### config.mk
export PLATFORM = asap7
export DESIGN_NAME = sll_seq
export DESIGN_NICKNAME = d
export VERILOG_FILES = /design/src/rtl/sll_seq_pkg.sv /design/src/rtl/sll_seq_sll.sv /design/src/rtl/sll_seq.sv
export SDC_FILE = /design/constraint.sdc
export NUM_CORES = 1
export LEC_CHECK = 0
export ABC_AREA = 1
export BUFFER_PORTS_ARGS = -buffer_cell BUFx2_ASAP7_75t_R
export CAP_MARGIN = 0
export CELL_PAD_IN_SITES_DETAIL_PLACEMENT = 0
export CELL_PAD_IN_SITES_GLOBAL_PLACEMENT = 1
export CORE_MARGIN = 2
export CORE_UTILIZATION = 39
export CORNER = TC
export DETAILED_ROUTE_END_ITERATION = 8
export PLACE_DENSITY = 0.84
export SYNTH_ARGS = -nofsm -noshare
export SYNTH_HDL_FRONTEND = slang
export SYNTH_SLANG_ARGS = --single-unit
### constraint.sdc
# times in ps, capacitances in fF
create_clock -name clk -period 278 [get_ports clk]
set_input_delay 41.7 -clock clk [delete_from_list [all_inputs] [get_ports clk]]
set_output_delay 41.7 -clock clk [all_outputs]
set_load 0.5 [all_outputs]
### src/rtl/sll_seq_pkg.sv
// Shared types and helpers for the sll_seq iterative left-shift sequencer.
package sll_seq_pkg;

    // Sequencer states; the encoding is fixed so other blocks can decode it.
    typedef enum logic [1:0] {
        IDLE  = 2'd0,
        SHIFT = 2'd1,
        DONE  = 2'd2
    } state_e;

    // Width of the shift-amount port for an n-bit operand (legal amounts 0..n-1).
    function automatic int amt_width(input int n);
        if (n < 2) begin
            return 1;
        end else begin
            return $clog2(n);
        end
    endfunction

endpackage

### src/rtl/sll_seq_sll.sv
// Catalog fixed-amount logical left-shift stage (combinational).
// With en high the operand moves left by 'shift' positions and zeros fill the
// low bits; with en low the operand passes through unchanged.
module sll_seq_sll #(
    parameter int n     = 8,
    parameter int shift = 1
) (
    input  logic         en,
    input  logic [n-1:0] a,
    output logic [n-1:0] y
);

    assign y = en ? (a << shift) : a;

endmodule

### src/rtl/sll_seq.sv
// Iterative left-shift sequencer: accepts an operand and amount over a
// valid/ready handshake, applies one 1-bit shift per clock, and presents the
// result over a second valid/ready handshake.
// Optional feature: define SLL_SEQ_OVF_EN to add the sticky 'ovf' output that
// flags any 1 bit shifted out of the MSB during the operation.
module sll_seq
    import sll_seq_pkg::*;
#(
    parameter int N  = 8,
    parameter int AW = amt_width(N)
) (
    input  logic          clk,
    input  logic          rst,
    input  logic          start_valid,
    output logic          start_ready,
    input  logic [N-1:0]  din,
    input  logic [AW-1:0] amt,
    output logic          busy,
    output logic          done_valid,
    input  logic          done_ready,
`ifdef SLL_SEQ_OVF_EN
    output logic          ovf,
`endif
    output logic [N-1:0]  dout
);

    localparam logic [AW-1:0] CNT_ONE = AW'(1);

    state_e        state_q;
    state_e        state_d;
    logic [N-1:0]  data_q;
    logic [N-1:0]  data_d;
    logic [AW-1:0] cnt_q;
    logic [AW-1:0] cnt_d;
    logic [AW-1:0] amt_c;
    logic [N-1:0]  shift_y;

    // Amounts beyond N-1 can only be encoded when N is not a power of two;
    // they saturate at N-1 so the counter never exceeds the operand width.
    if ((1 << AW) > N) begin : g_clamp
        // Saturate out-of-range shift amounts to N-1.
        always_comb begin
            if (int'(amt) > (N - 1)) begin
                amt_c = AW'(N - 1);
            end else begin
                amt_c = amt;
            end
        end
    end else begin : g_noclamp
        assign amt_c = amt;
    end

    // Single 1-bit shift step that feeds the data register while shifting.
    sll_seq_sll #(
        .n     (N),
        .shift (1)
    ) u_step (
        .en (1'b1),
        .a  (data_q),
        .y  (shift_y)
    );

    // Next-state logic: load on start handshake, count down while shifting,
    // release the result on the done handshake.
    always_comb begin
        state_d = state_q;
        data_d  = data_q;
        cnt_d   = cnt_q;
        case (state_q)
            IDLE: begin
                if (start_valid) begin
                    data_d = din;
                    cnt_d  = amt_c;
                    if (amt_c != {AW{1'b0}}) begin
                        state_d = SHIFT;
                    end else begin
                        state_d = DONE;
                    end
                end else begin
                    state_d = IDLE;
                end
            end
            SHIFT: begin
                data_d = shift_y;
                cnt_d  = cnt_q - CNT_ONE;
                // Exit at one so the counter never wraps below zero.
                if (cnt_q <= CNT_ONE) begin
                    state_d = DONE;
                end else begin
                    state_d = SHIFT;
                end
            end
            DONE: begin
                // No new start is taken in this cycle; start_ready rises next cycle.
                if (done_ready) begin
                    state_d = IDLE;
                end else begin
                    state_d = DONE;
                end
            end
            default: begin
                state_d = IDLE;
                data_d  = {N{1'b0}};
                cnt_d   = {AW{1'b0}};
            end
        endcase
    end

    // State, data and counter registers; reset aborts any operation in flight.
    always_ff @(posedge clk) begin
        if (rst) begin
            state_q <= IDLE;
            data_q  <= {N{1'b0}};
            cnt_q   <= {AW{1'b0}};
        end else begin
            state_q <= state_d;
            data_q  <= data_d;
            cnt_q   <= cnt_d;
        end
    end

`ifdef SLL_SEQ_OVF_EN
    logic ovf_q;
    logic ovf_d;

    // Sticky overflow: cleared on start handshake, set when a 1 leaves the MSB.
    always_comb begin
        ovf_d = ovf_q;
        if ((state_q == IDLE) && start_valid) begin
            ovf_d = 1'b0;
        end else if (state_q == SHIFT) begin
            ovf_d = ovf_q | data_q[N-1];
        end else begin
            ovf_d = ovf_q;
        end
    end

    // Overflow flag register.
    always_ff @(posedge clk) begin
        if (rst) begin
            ovf_q <= 1'b0;
        end else begin
            ovf_q <= ovf_d;
        end
    end

    assign ovf = ovf_q;
`endif

    // Handshake outputs decode directly from the registered state.
    assign start_ready = (state_q == IDLE);
    assign busy        = (state_q == SHIFT) || (state_q == DONE);
    assign done_valid  = (state_q == DONE);
    assign dout        = data_q;

endmodule
==> flow_summary.yaml, run 1 <==
synthesis:
  ys_ff_latch: 13
  syn_area_um2: 12.3
  yosysMostFrequentCell: "NOR2x1"
  synthFlopType: "DFFHQNx1"
  synth_cell_types: 15
  synth_top_area_share_pct: 30.7
  synthArstFlopShare_pct: 0
  synth_warnings: 1
  netlist_instances: 111
  synth.avg_cell_area_um2: 0.111
  synth_fp_nets: 126
  synth_commonest_cells: "NOR2x1 (21), INVx1 (19), AOI21x1 (14)"
  yosysTopAreaCell: "DFFHQNx1"
  synth.area.top_cells: "DFFHQNx1 (31%), NOR2x1 (15%), AOI21x1 (13%)"
  synth_seq_area_share_pct: 30.7
clock_network:
  cts_num_sinks: 13
  root_buffer: "BUFx2"
  cts-buffers-inserted: 3
  cts_tree: "built"
  clk_path_buf_depth: 2
  post_cts_resized: 0
  clkSlewWorstSetupHoldPaths_ps: 24
  clkLatencyLatePin_ps: 41
  cts_hold_buf: 0
  htreeDepth: 1
  post-cts-setup-buffers: 0
detailed_routing:
  ant_nets: 0
  drt-total-wl_um: 246
  vias: 919
  drc: 0
  routedWlPerCell_um: 1.36
  avgViaCountPerCell: 5.08
  drtIter0Drc: 12
  drt_first_pass_iters: 2
floorplan:
  rows: 20
  io-pin-count: 26
  design.core.area_um2: 30.0
  start_util_pct: 41.1
  dieHeight_um: 9.62
  dieArea_um2: 92.6
  die_w_um: 9.62
timing:
  period_share_pct: 91.6
  whs_ps: 12.6
  fmax_mhz: 3930
  max_slew_margin_pct: 74.8
  slew_violations: 0
  clock_skew_ps: 2.52
  fin_crit_ps: 255
  hold_violations: 0
  tns_ps: 0
  worst_pin_slew_ps: 80.5
  finalSetupViolCount: 0
  rsz0062_at_grt: "no"
worst_setup_path:
  arrival_ps: 213
  critPathKind: "reg -> out"
  cp_max_fo: 8
  critical_path_required_ps: 236
  cp-end-kind: "primary output"
  worst_setup_path_start_kind: "flip-flop"
outcome:
  status: "finished, final reports clean"
layout:
  syn_to_final_growth_pct: 27.2
  drive_gt1_share_pct: 27.0
  diodes: 0
  fin_cells: 181
  layout.nets: 157
  fill_cells: 195
placement:
  dp_cells: 177
  io_buffers: 25
  place.gp.congestion: 0.488
  place_hpwl_um: 212
pwr:
  vdd_drop_max_mv: 5.80
  power_density_nw_per_um2: 10600
  leakagePower_nw: 11.5
run:
  maxCapViolCount: 0
worst_hold_path:
  holdCritPathClass: "in -> reg"
global_routing:
  grt_overflow_total: 0
  grt_pass1_vias: 967
  grt_util_all_layers_pct: 3.57
  grt_pass1_wl_um: 418
  grt_max_degree: 12
[cells by family after synthesis]
kind of cell,synth area share [%]
AOI/OAI and AO/OA,27.4
buffers and inverters,10.8
DFF,30.7
and+or+nand+nor,31.1
[power breakdown]
part           switching [mW]  internal [mW]
registers             0.00592         0.0649
clock network          0.0180         0.0146
logic                  0.0359         0.0263
total                  0.0598          0.106
[stage by stage]
| stage | cell area (µm²) | power (mW) | setup slack [ps] | utilization [%] |
|---|---|---|---|---|
| 3_3_place_gp | 15.4 | 0.136 | 73.8 | 51.3 |
| 4_1_cts | 15.7 | 0.167 | 21.1 | 52.2 |
| 5_1_grt | 15.7 | 0.173 | 10.1 | 52.2 |
| 3_5_place_dp | 15.4 | 0.136 | 68.6 | 51.3 |
| 2_1_floorplan | 12.3 | 0.120 | 71.4 | - |
| 6_report | 15.7 | 0.166 | 23.4 | 52.2 |
[cell usage in the layout (no fill, tap or decap), types with 4 or more instances in the layout]
master,Yosys,final
DFFHQNx1,13,13
NAND2x1,11,11
BUFx3,0,5
AND3x1,8,8
AOI21x1,14,14
OAI21x1,12,12
NOR2x1,21,21
INVx1,19,19
AO21x1,4,4
BUFx2,3,29
[worst max-delay path, cell delays in order (launching register included)]
cell	delay, ps
DFFHQNx1	76
NAND2x1	55
NAND2x1	17
BUFx2	23
[state kept, by name, indices dropped and copies added, names as in the netlist]
| register | flops |
|---|---|
| state_q | 2 |
| dout | 8 |
| cnt_q | 3 |
[area by class of cell]
type,count,area (µm²),area share (%)
multi-input combinational,73,7.22,46.0
clock buffer,4,0.292,1.86
tap,40,1.17,7.43
sequential,13,3.79,24.2
timing repair buffer,30,2.26,14.4
inverter,21,0.962,6.13
[path summary, 6_finish.rpt]
check	startpoint	endpoint	slack (ps)	depth (start not counted)
max	state_q[1]	busy	23	3
min	rst	dout[0]	13	2
max reg2reg	state_q[1]	dout[5]	68	5
min reg2reg	dout[7]	dout[7]	66	3
[layer usage]
| metal | vias to the layer above | track usage [%] | part of all wire, % | wire [µm] |
|---|---|---|---|---|
| M7 | - | 0 | 0 | 0 |
| M6 | 0 | 0 | 0 | 0 |
| M5 | 0 | 1.23 | 2.8 | 7 |
| M4 | 12 | 2.52 | 14 | 34 |
| M3 | 46 | 6.15 | 42 | 104 |
| M2 | 455 | 7.73 | 40 | 99 |
| M1 | 406 | - | - | - |
(Power assumes the default switching activity.)
==> run 2: changes to the inputs <==
--- a/config.mk
+++ b/config.mk
@@ -14,7 +14,7 @@
 export CORE_UTILIZATION = 39
 export CORNER = TC
 export DETAILED_ROUTE_END_ITERATION = 8
-export PLACE_DENSITY = 0.84
+export PLACE_DENSITY_LB_ADDON = 0.1
 export SYNTH_ARGS = -nofsm -noshare
 export SYNTH_HDL_FRONTEND = slang
 export SYNTH_SLANG_ARGS = --single-unit
==> run 2 against run 1 <==
Global-route usage increased by 0.15 points. Core utilization up 0.44 points. Non-clock buffer count stayed put. Critical path type unchanged. First-iteration DRC count is 83% lower. Critical endpoint unchanged. Combinational power about the same.
==> flow_summary.yaml, run 2 (same netlist as run 1, synthesis figures left out) <==
outcome:
  status: "finished, final reports clean"
clock_network:
  cts-buffers-inserted: 3
  cts_tree: "built"
  clk_path_buf_depth: 2
  post-cts-setup-buffers: 0
  post_cts_resized: 0
  cts_hold_buf: 0
  htreeDepth: 1
  cts_num_sinks: 13
  clkLatencyLatePin_ps: 42
  clkSlewWorstSetupHoldPaths_ps: 27
  root_buffer: "BUFx2"
worst_setup_path:
  critPathKind: "reg -> out"
  critical_path_required_ps: 236
  worstReg2RegStart: "state_q[1]"
  cp-end-kind: "primary output"
  worst_setup_path_start_kind: "flip-flop"
  r2r-end: "dout[2]"
  arrival_ps: 196
  rrSetupSlack_ps: 80
  reg2regPathDepth: 5
  cp_max_fo: 6
layout:
  largest_register_ffs: 8
  diodes: 0
  syn_to_final_growth_pct: 28.2
  fin_util_pct: 52.7
  layout_commonest_cell: "BUFx2"
  layout_common_cells: "BUFx2 (28), NOR2x1 (21), INVx1 (19)"
  layout.nets: 157
  drive_gt1_share_pct: 27.0
detailed_routing:
  avgViaCountPerCell: 5.27
  drt-total-wl_um: 254
  drc: 0
  vias: 953
  drt_first_pass_iters: 2
  ant_nets: 0
  drtIter0Drc: 2
  routedWlPerCell_um: 1.40
placement:
  place.gp.congestion: 0.503
  io_buffers: 25
  place_hpwl_um: 214
timing:
  period_share_pct: 85.5
  tns_ps: 0
  whs_ps: 10.8
  slew_violations: 0
  worst_pin_slew_ps: 59.4
  fin_crit_ps: 238
  hold_violations: 0
  max_slew_margin_pct: 81.4
  finalSetupViolCount: 0
  rsz0062_at_grt: "no"
  fmax_mhz: 4210
  clock_skew_ps: 1.79
global_routing:
  grt_pass1_vias: 998
  grt_overflow_total: 0
  grt_util_all_layers_pct: 3.72
  grt_pass1_wl_um: 439
  grt_max_degree: 13
floorplan:
  dieHeight_um: 9.62
  start_util_pct: 41.1
  rows: 20
  dieArea_um2: 92.6
  die_w_um: 9.62
  io-pin-count: 26
  design.core.area_um2: 30.0
pwr:
  power_density_nw_per_um2: 11300
  vdd_drop_max_mv: 5.78
  power_mw: 0.179
  leakagePower_nw: 11.8
run:
  maxCapViolCount: 0
worst_hold_path:
  hold_start: "rst"
  holdCritPathClass: "in -> reg"
  min_path_cells: 2
  hold_end: "dout[0]"
run 2: changes by cell type in the layout (fill, tap and decap cells not counted):
cell    delta
BUFx2      -1
BUFx10     +1
run 2: layout make-up:
class                      count  area (µm²)
timing repair buffer          30        2.26
tap                           40        1.17
fill                         186        14.2
multi-input combinational     73        7.22
sequential                    13        3.79
inverter                      21       0.962
clock buffer                   4       0.423
run 2: how the worst max path moves through the flow:
stage | start | endpoint | slack (ps) | cells after the start
6_report | state_q[1] | busy | 40 | 4
5_1_grt | state_q[1] | busy | 32 | 4
4_1_cts | state_q[1] | busy | 37 | 4
3_3_place_gp | state_q[1] | cnt_q[2] | 79 | 5
2_1_floorplan | state_q[1] | dout[1] | 71 | 5
3_5_place_dp | state_q[1] | cnt_q[2] | 78 | 5
run 2: layer usage:
layer	track usage, %	part of all wire (%)	wire length, µm	up-vias
M1	-	-	-	406
M2	8.02	41	103	482
M3	6.08	41	104	48
M4	2.66	12	31	17
M5	1.73	5.5	14	0
M6	0	0	0	0
M7	0	0	0	-
run 2: metrics by stage:
step	instances	setup WS (ps)	cell area [µm²]
3_3_place_gp	177	78.5	15.4
4_1_cts	181	37.4	15.8
3_5_place_dp	177	77.9	15.4
5_1_grt	181	32.0	15.8
6_report	181	40.3	15.8
2_1_floorplan	111	71.4	12.3
run 2: worst max-delay path: stages (launching register included):
cell and delay (ps):
DFFHQNx1 78, INVx2 20, NAND2x1 23, NAND2x1 12, BUFx2 21
run 2: report_power, final:
group	internal [mW]	leakage, nW	switching, mW
Sequential	0.0648	2.94	0.00596
Clock	0.0261	0.512	0.0194
Combinational	0.0263	8.30	0.0362
Total	0.117	11.8	0.0615
==> run 3: changes to the inputs <==
--- a/config.mk
+++ b/config.mk
@@ -5,13 +5,12 @@
 export SDC_FILE = /design/constraint.sdc
 export NUM_CORES = 1
 export LEC_CHECK = 0
-export ABC_AREA = 1
 export BUFFER_PORTS_ARGS = -buffer_cell BUFx2_ASAP7_75t_R
 export CAP_MARGIN = 0
-export CELL_PAD_IN_SITES_DETAIL_PLACEMENT = 0
+export CELL_PAD_IN_SITES_DETAIL_PLACEMENT = 1
 export CELL_PAD_IN_SITES_GLOBAL_PLACEMENT = 1
 export CORE_MARGIN = 2
-export CORE_UTILIZATION = 39
+export CORE_UTILIZATION = 38
 export CORNER = TC
 export DETAILED_ROUTE_END_ITERATION = 8
 export PLACE_DENSITY_LB_ADDON = 0.1
==> run 3 against run 2 <==
Register-to-register slack got worse by 8 ps. Clock power fell by 26%. Routed wire length fell by 1.2%. Cell count fell by 18%. Combinational power fell by 19%. Power fell by 14%. Die area fell by 7.3%.
==> flow_summary.yaml, run 3 <==
global_routing:
  grt_pass1_wl_um: 402
  globalRoutem3Util_pct: 6.19
  m4_usage_pct: 2.37
  grt_max_degree: 15
  grt_util_all_layers_pct: 3.60
  grtUsagem2_pct: 7.54
  grt.busiest_layer: "M2"
  grt_overflow_total: 0
  grt_pass1_vias: 829
floorplan:
  dieArea_um2: 85.9
  io-pin-count: 26
  design.core.area_um2: 25.2
  start_util_pct: 41.8
  dieHeight_um: 9.27
  rows: 18
  die_w_um: 9.27
synthesis:
  yosysTopAreaCell: "DFFHQNx1"
  synthFlopType: "DFFHQNx1"
  synth_warnings: 1
  syn_area_um2: 10.5
  ys_ff_latch: 13
  synth-xor-area-share_pct: 3.04
  synth-adder-area-share_pct: 0
  netlist_instances: 85
  synth_cell_types: 21
  synth_commonest_cells: "DFFHQNx1 (13), INVx1 (13), AO21x1 (11)"
  synthArstFlopShare_pct: 0
  synth_seq_area_share_pct: 36.0
  synth_comb_area_leader: "compound AO/OA/AOI/OAI gates"
  synth.avg_cell_area_um2: 0.124
  synth_top_area_share_pct: 36.0
  synthSimpleGateAreaFrac_pct: 20.7
  synth-compound-area-share_pct: 29.7
  synth_fp_nets: 100
  synth.area.top_cells: "DFFHQNx1 (36%), AO21x1 (9.1%), AO32x1 (7.7%)"
worst_setup_path:
  critPathKind: "reg -> out"
  critPathBufInv: 2
  path_cells: "INVx1, NOR2x1, BUFx2"
  crit_family: "buffers and inverters"
  critical_path_required_ps: 236
  arrival_ps: 221
  worst_setup_path_start_kind: "flip-flop"
  cp_max_fo: 12
  crit_path_top_delay_cell: "DFFHQNx1"
  crit_path_max_incr_delay_ps: 70
  cp-end-kind: "primary output"
  worstReg2RegStart: "state_q[0]"
  cp-startpoint: "state_q[0]"
timing:
  finalSetupViolCount: 0
  hold_violations: 0
  period_share_pct: 94.7
  fmax_mhz: 3800
  worst_pin_slew_ps: 87.2
  fin_crit_ps: 263
  tns_ps: 0
  slew_violations: 0
  max_slew_margin_pct: 72.8
  rsz0062_at_grt: "no"
  clock_skew_ps: 2.50
detailed_routing:
  avgViaCountPerCell: 5.82
  drt-total-wl_um: 251
  wl_m2_um: 105
  drt_first_pass_iters: 2
  drtIter0Drc: 9
  routedWlPerCell_um: 1.70
  ant_nets: 0
  vias: 861
  dr_wl_m4_um: 26
  drc: 0
  m3_length_um: 103
clock_network:
  cts_hold_buf: 0
  cts_num_sinks: 13
  cts_tree: "built"
  clkLatencyLatePin_ps: 42
  clk_path_buf_depth: 2
  post-cts-setup-buffers: 0
  cts-buffers-inserted: 3
  post_cts_resized: 0
  htreeDepth: 1
  clkSlewWorstSetupHoldPaths_ps: 25
  root_buffer: "BUFx2"
pwr:
  power_mw: 0.154
  leakagePower_nw: 10.7
  power_density_nw_per_um2: 11500
  vdd_drop_max_mv: 4.66
layout:
  layout_common_cells: "BUFx2 (29), INVx1 (13), DFFHQNx1 (13)"
  diodes: 0
  syn_to_final_growth_pct: 26.6
  largest_register_ffs: 8
  drive_gt1_share_pct: 47.3
  final_design_area_no_fill_um2: 13.3
  layout.nets: 128
  layout_commonest_cell: "BUFx2"
  fin_util_pct: 53.0
worst_hold_path:
  hold_start: "rst"
  holdCritPathClass: "in -> reg"
placement:
  place.gp.congestion: 0.498
  io_buffers: 25
  place_hpwl_um: 202
  place_area_um2: 13.0
run:
  maxCapViolCount: 0
outcome:
  status: "finished, final reports clean"
==> run 3: changes by cell type after synthesis, sizes merged, moves of 2 or more <==
cell   before  now
OAI21      12    0
AO21        4   11
AND2        1    8
OR3         0    2
AND3        8    6
AOI21      14    3
NOR2       21    2
INV        21   13
AO32        0    7
OA211       0    4
NAND2      11    3
OA21        0    4
==> run 3: cell type report <==
cell class,instances,area (µm²)
fill,202,11.9
multi-input combinational,55,5.64
sequential,13,3.79
timing repair buffer,27,2.00
tap,36,1.05
inverter,13,0.569
clock buffer,4,0.292
==> run 3: layer usage <==
layer | vias to the layer above | part of all wire [%]
M7 | - | 0
M3 | 51 | 41
M4 | 17 | 10
M2 | 443 | 42
M1 | 350 | -
M5 | 0 | 6.4
M6 | 0 | 0
==> run 3: worst paths after layout <==
path	end	slack (ps)	cells after the start
min reg2reg	dout[7]	63	2
min	state_q[1]	9	2
max reg2reg	cnt_q[1]	72	3
max	done_valid	15	3
==> run 3: worst reg2reg max path, delay by kind of cell (launching register included) <==
kind / cells / stage delay [ps]
buffers and inverters: 1 / 54
DFF: 1 / 70
AOI/OAI and AO/OA: 1 / 26
and+or+nand+nor: 1 / 48
==> run 3: cells by family after synthesis <==
logic type	Yosys count
DFF	13
buffers and inverters	17
xor gates and xnor gates	2
and+or+nand+nor	23
AOI/OAI and AO/OA	30
==> run 3: stage by stage <==
stage,setup WS (ps),cells,hold WS [ps]
2_1_floorplan,93.0,85,36.4
3_3_place_gp,67.2,144,57.9
3_5_place_dp,64.4,144,58.0
4_1_cts,13.5,148,7.83
5_1_grt,6.42,148,6.96
6_report,14.8,148,8.69
==> run 3: where the power goes <==
| part | switching (mW) | total (mW) | internal, mW |
|---|---|---|---|
| Combinational | 0.0217 | 0.0504 | 0.0286 |
| Clock | 0.0188 | 0.0335 | 0.0146 |
| Sequential | 0.00528 | 0.0701 | 0.0648 |
| Total | 0.0459 | 0.154 | 0.108 |
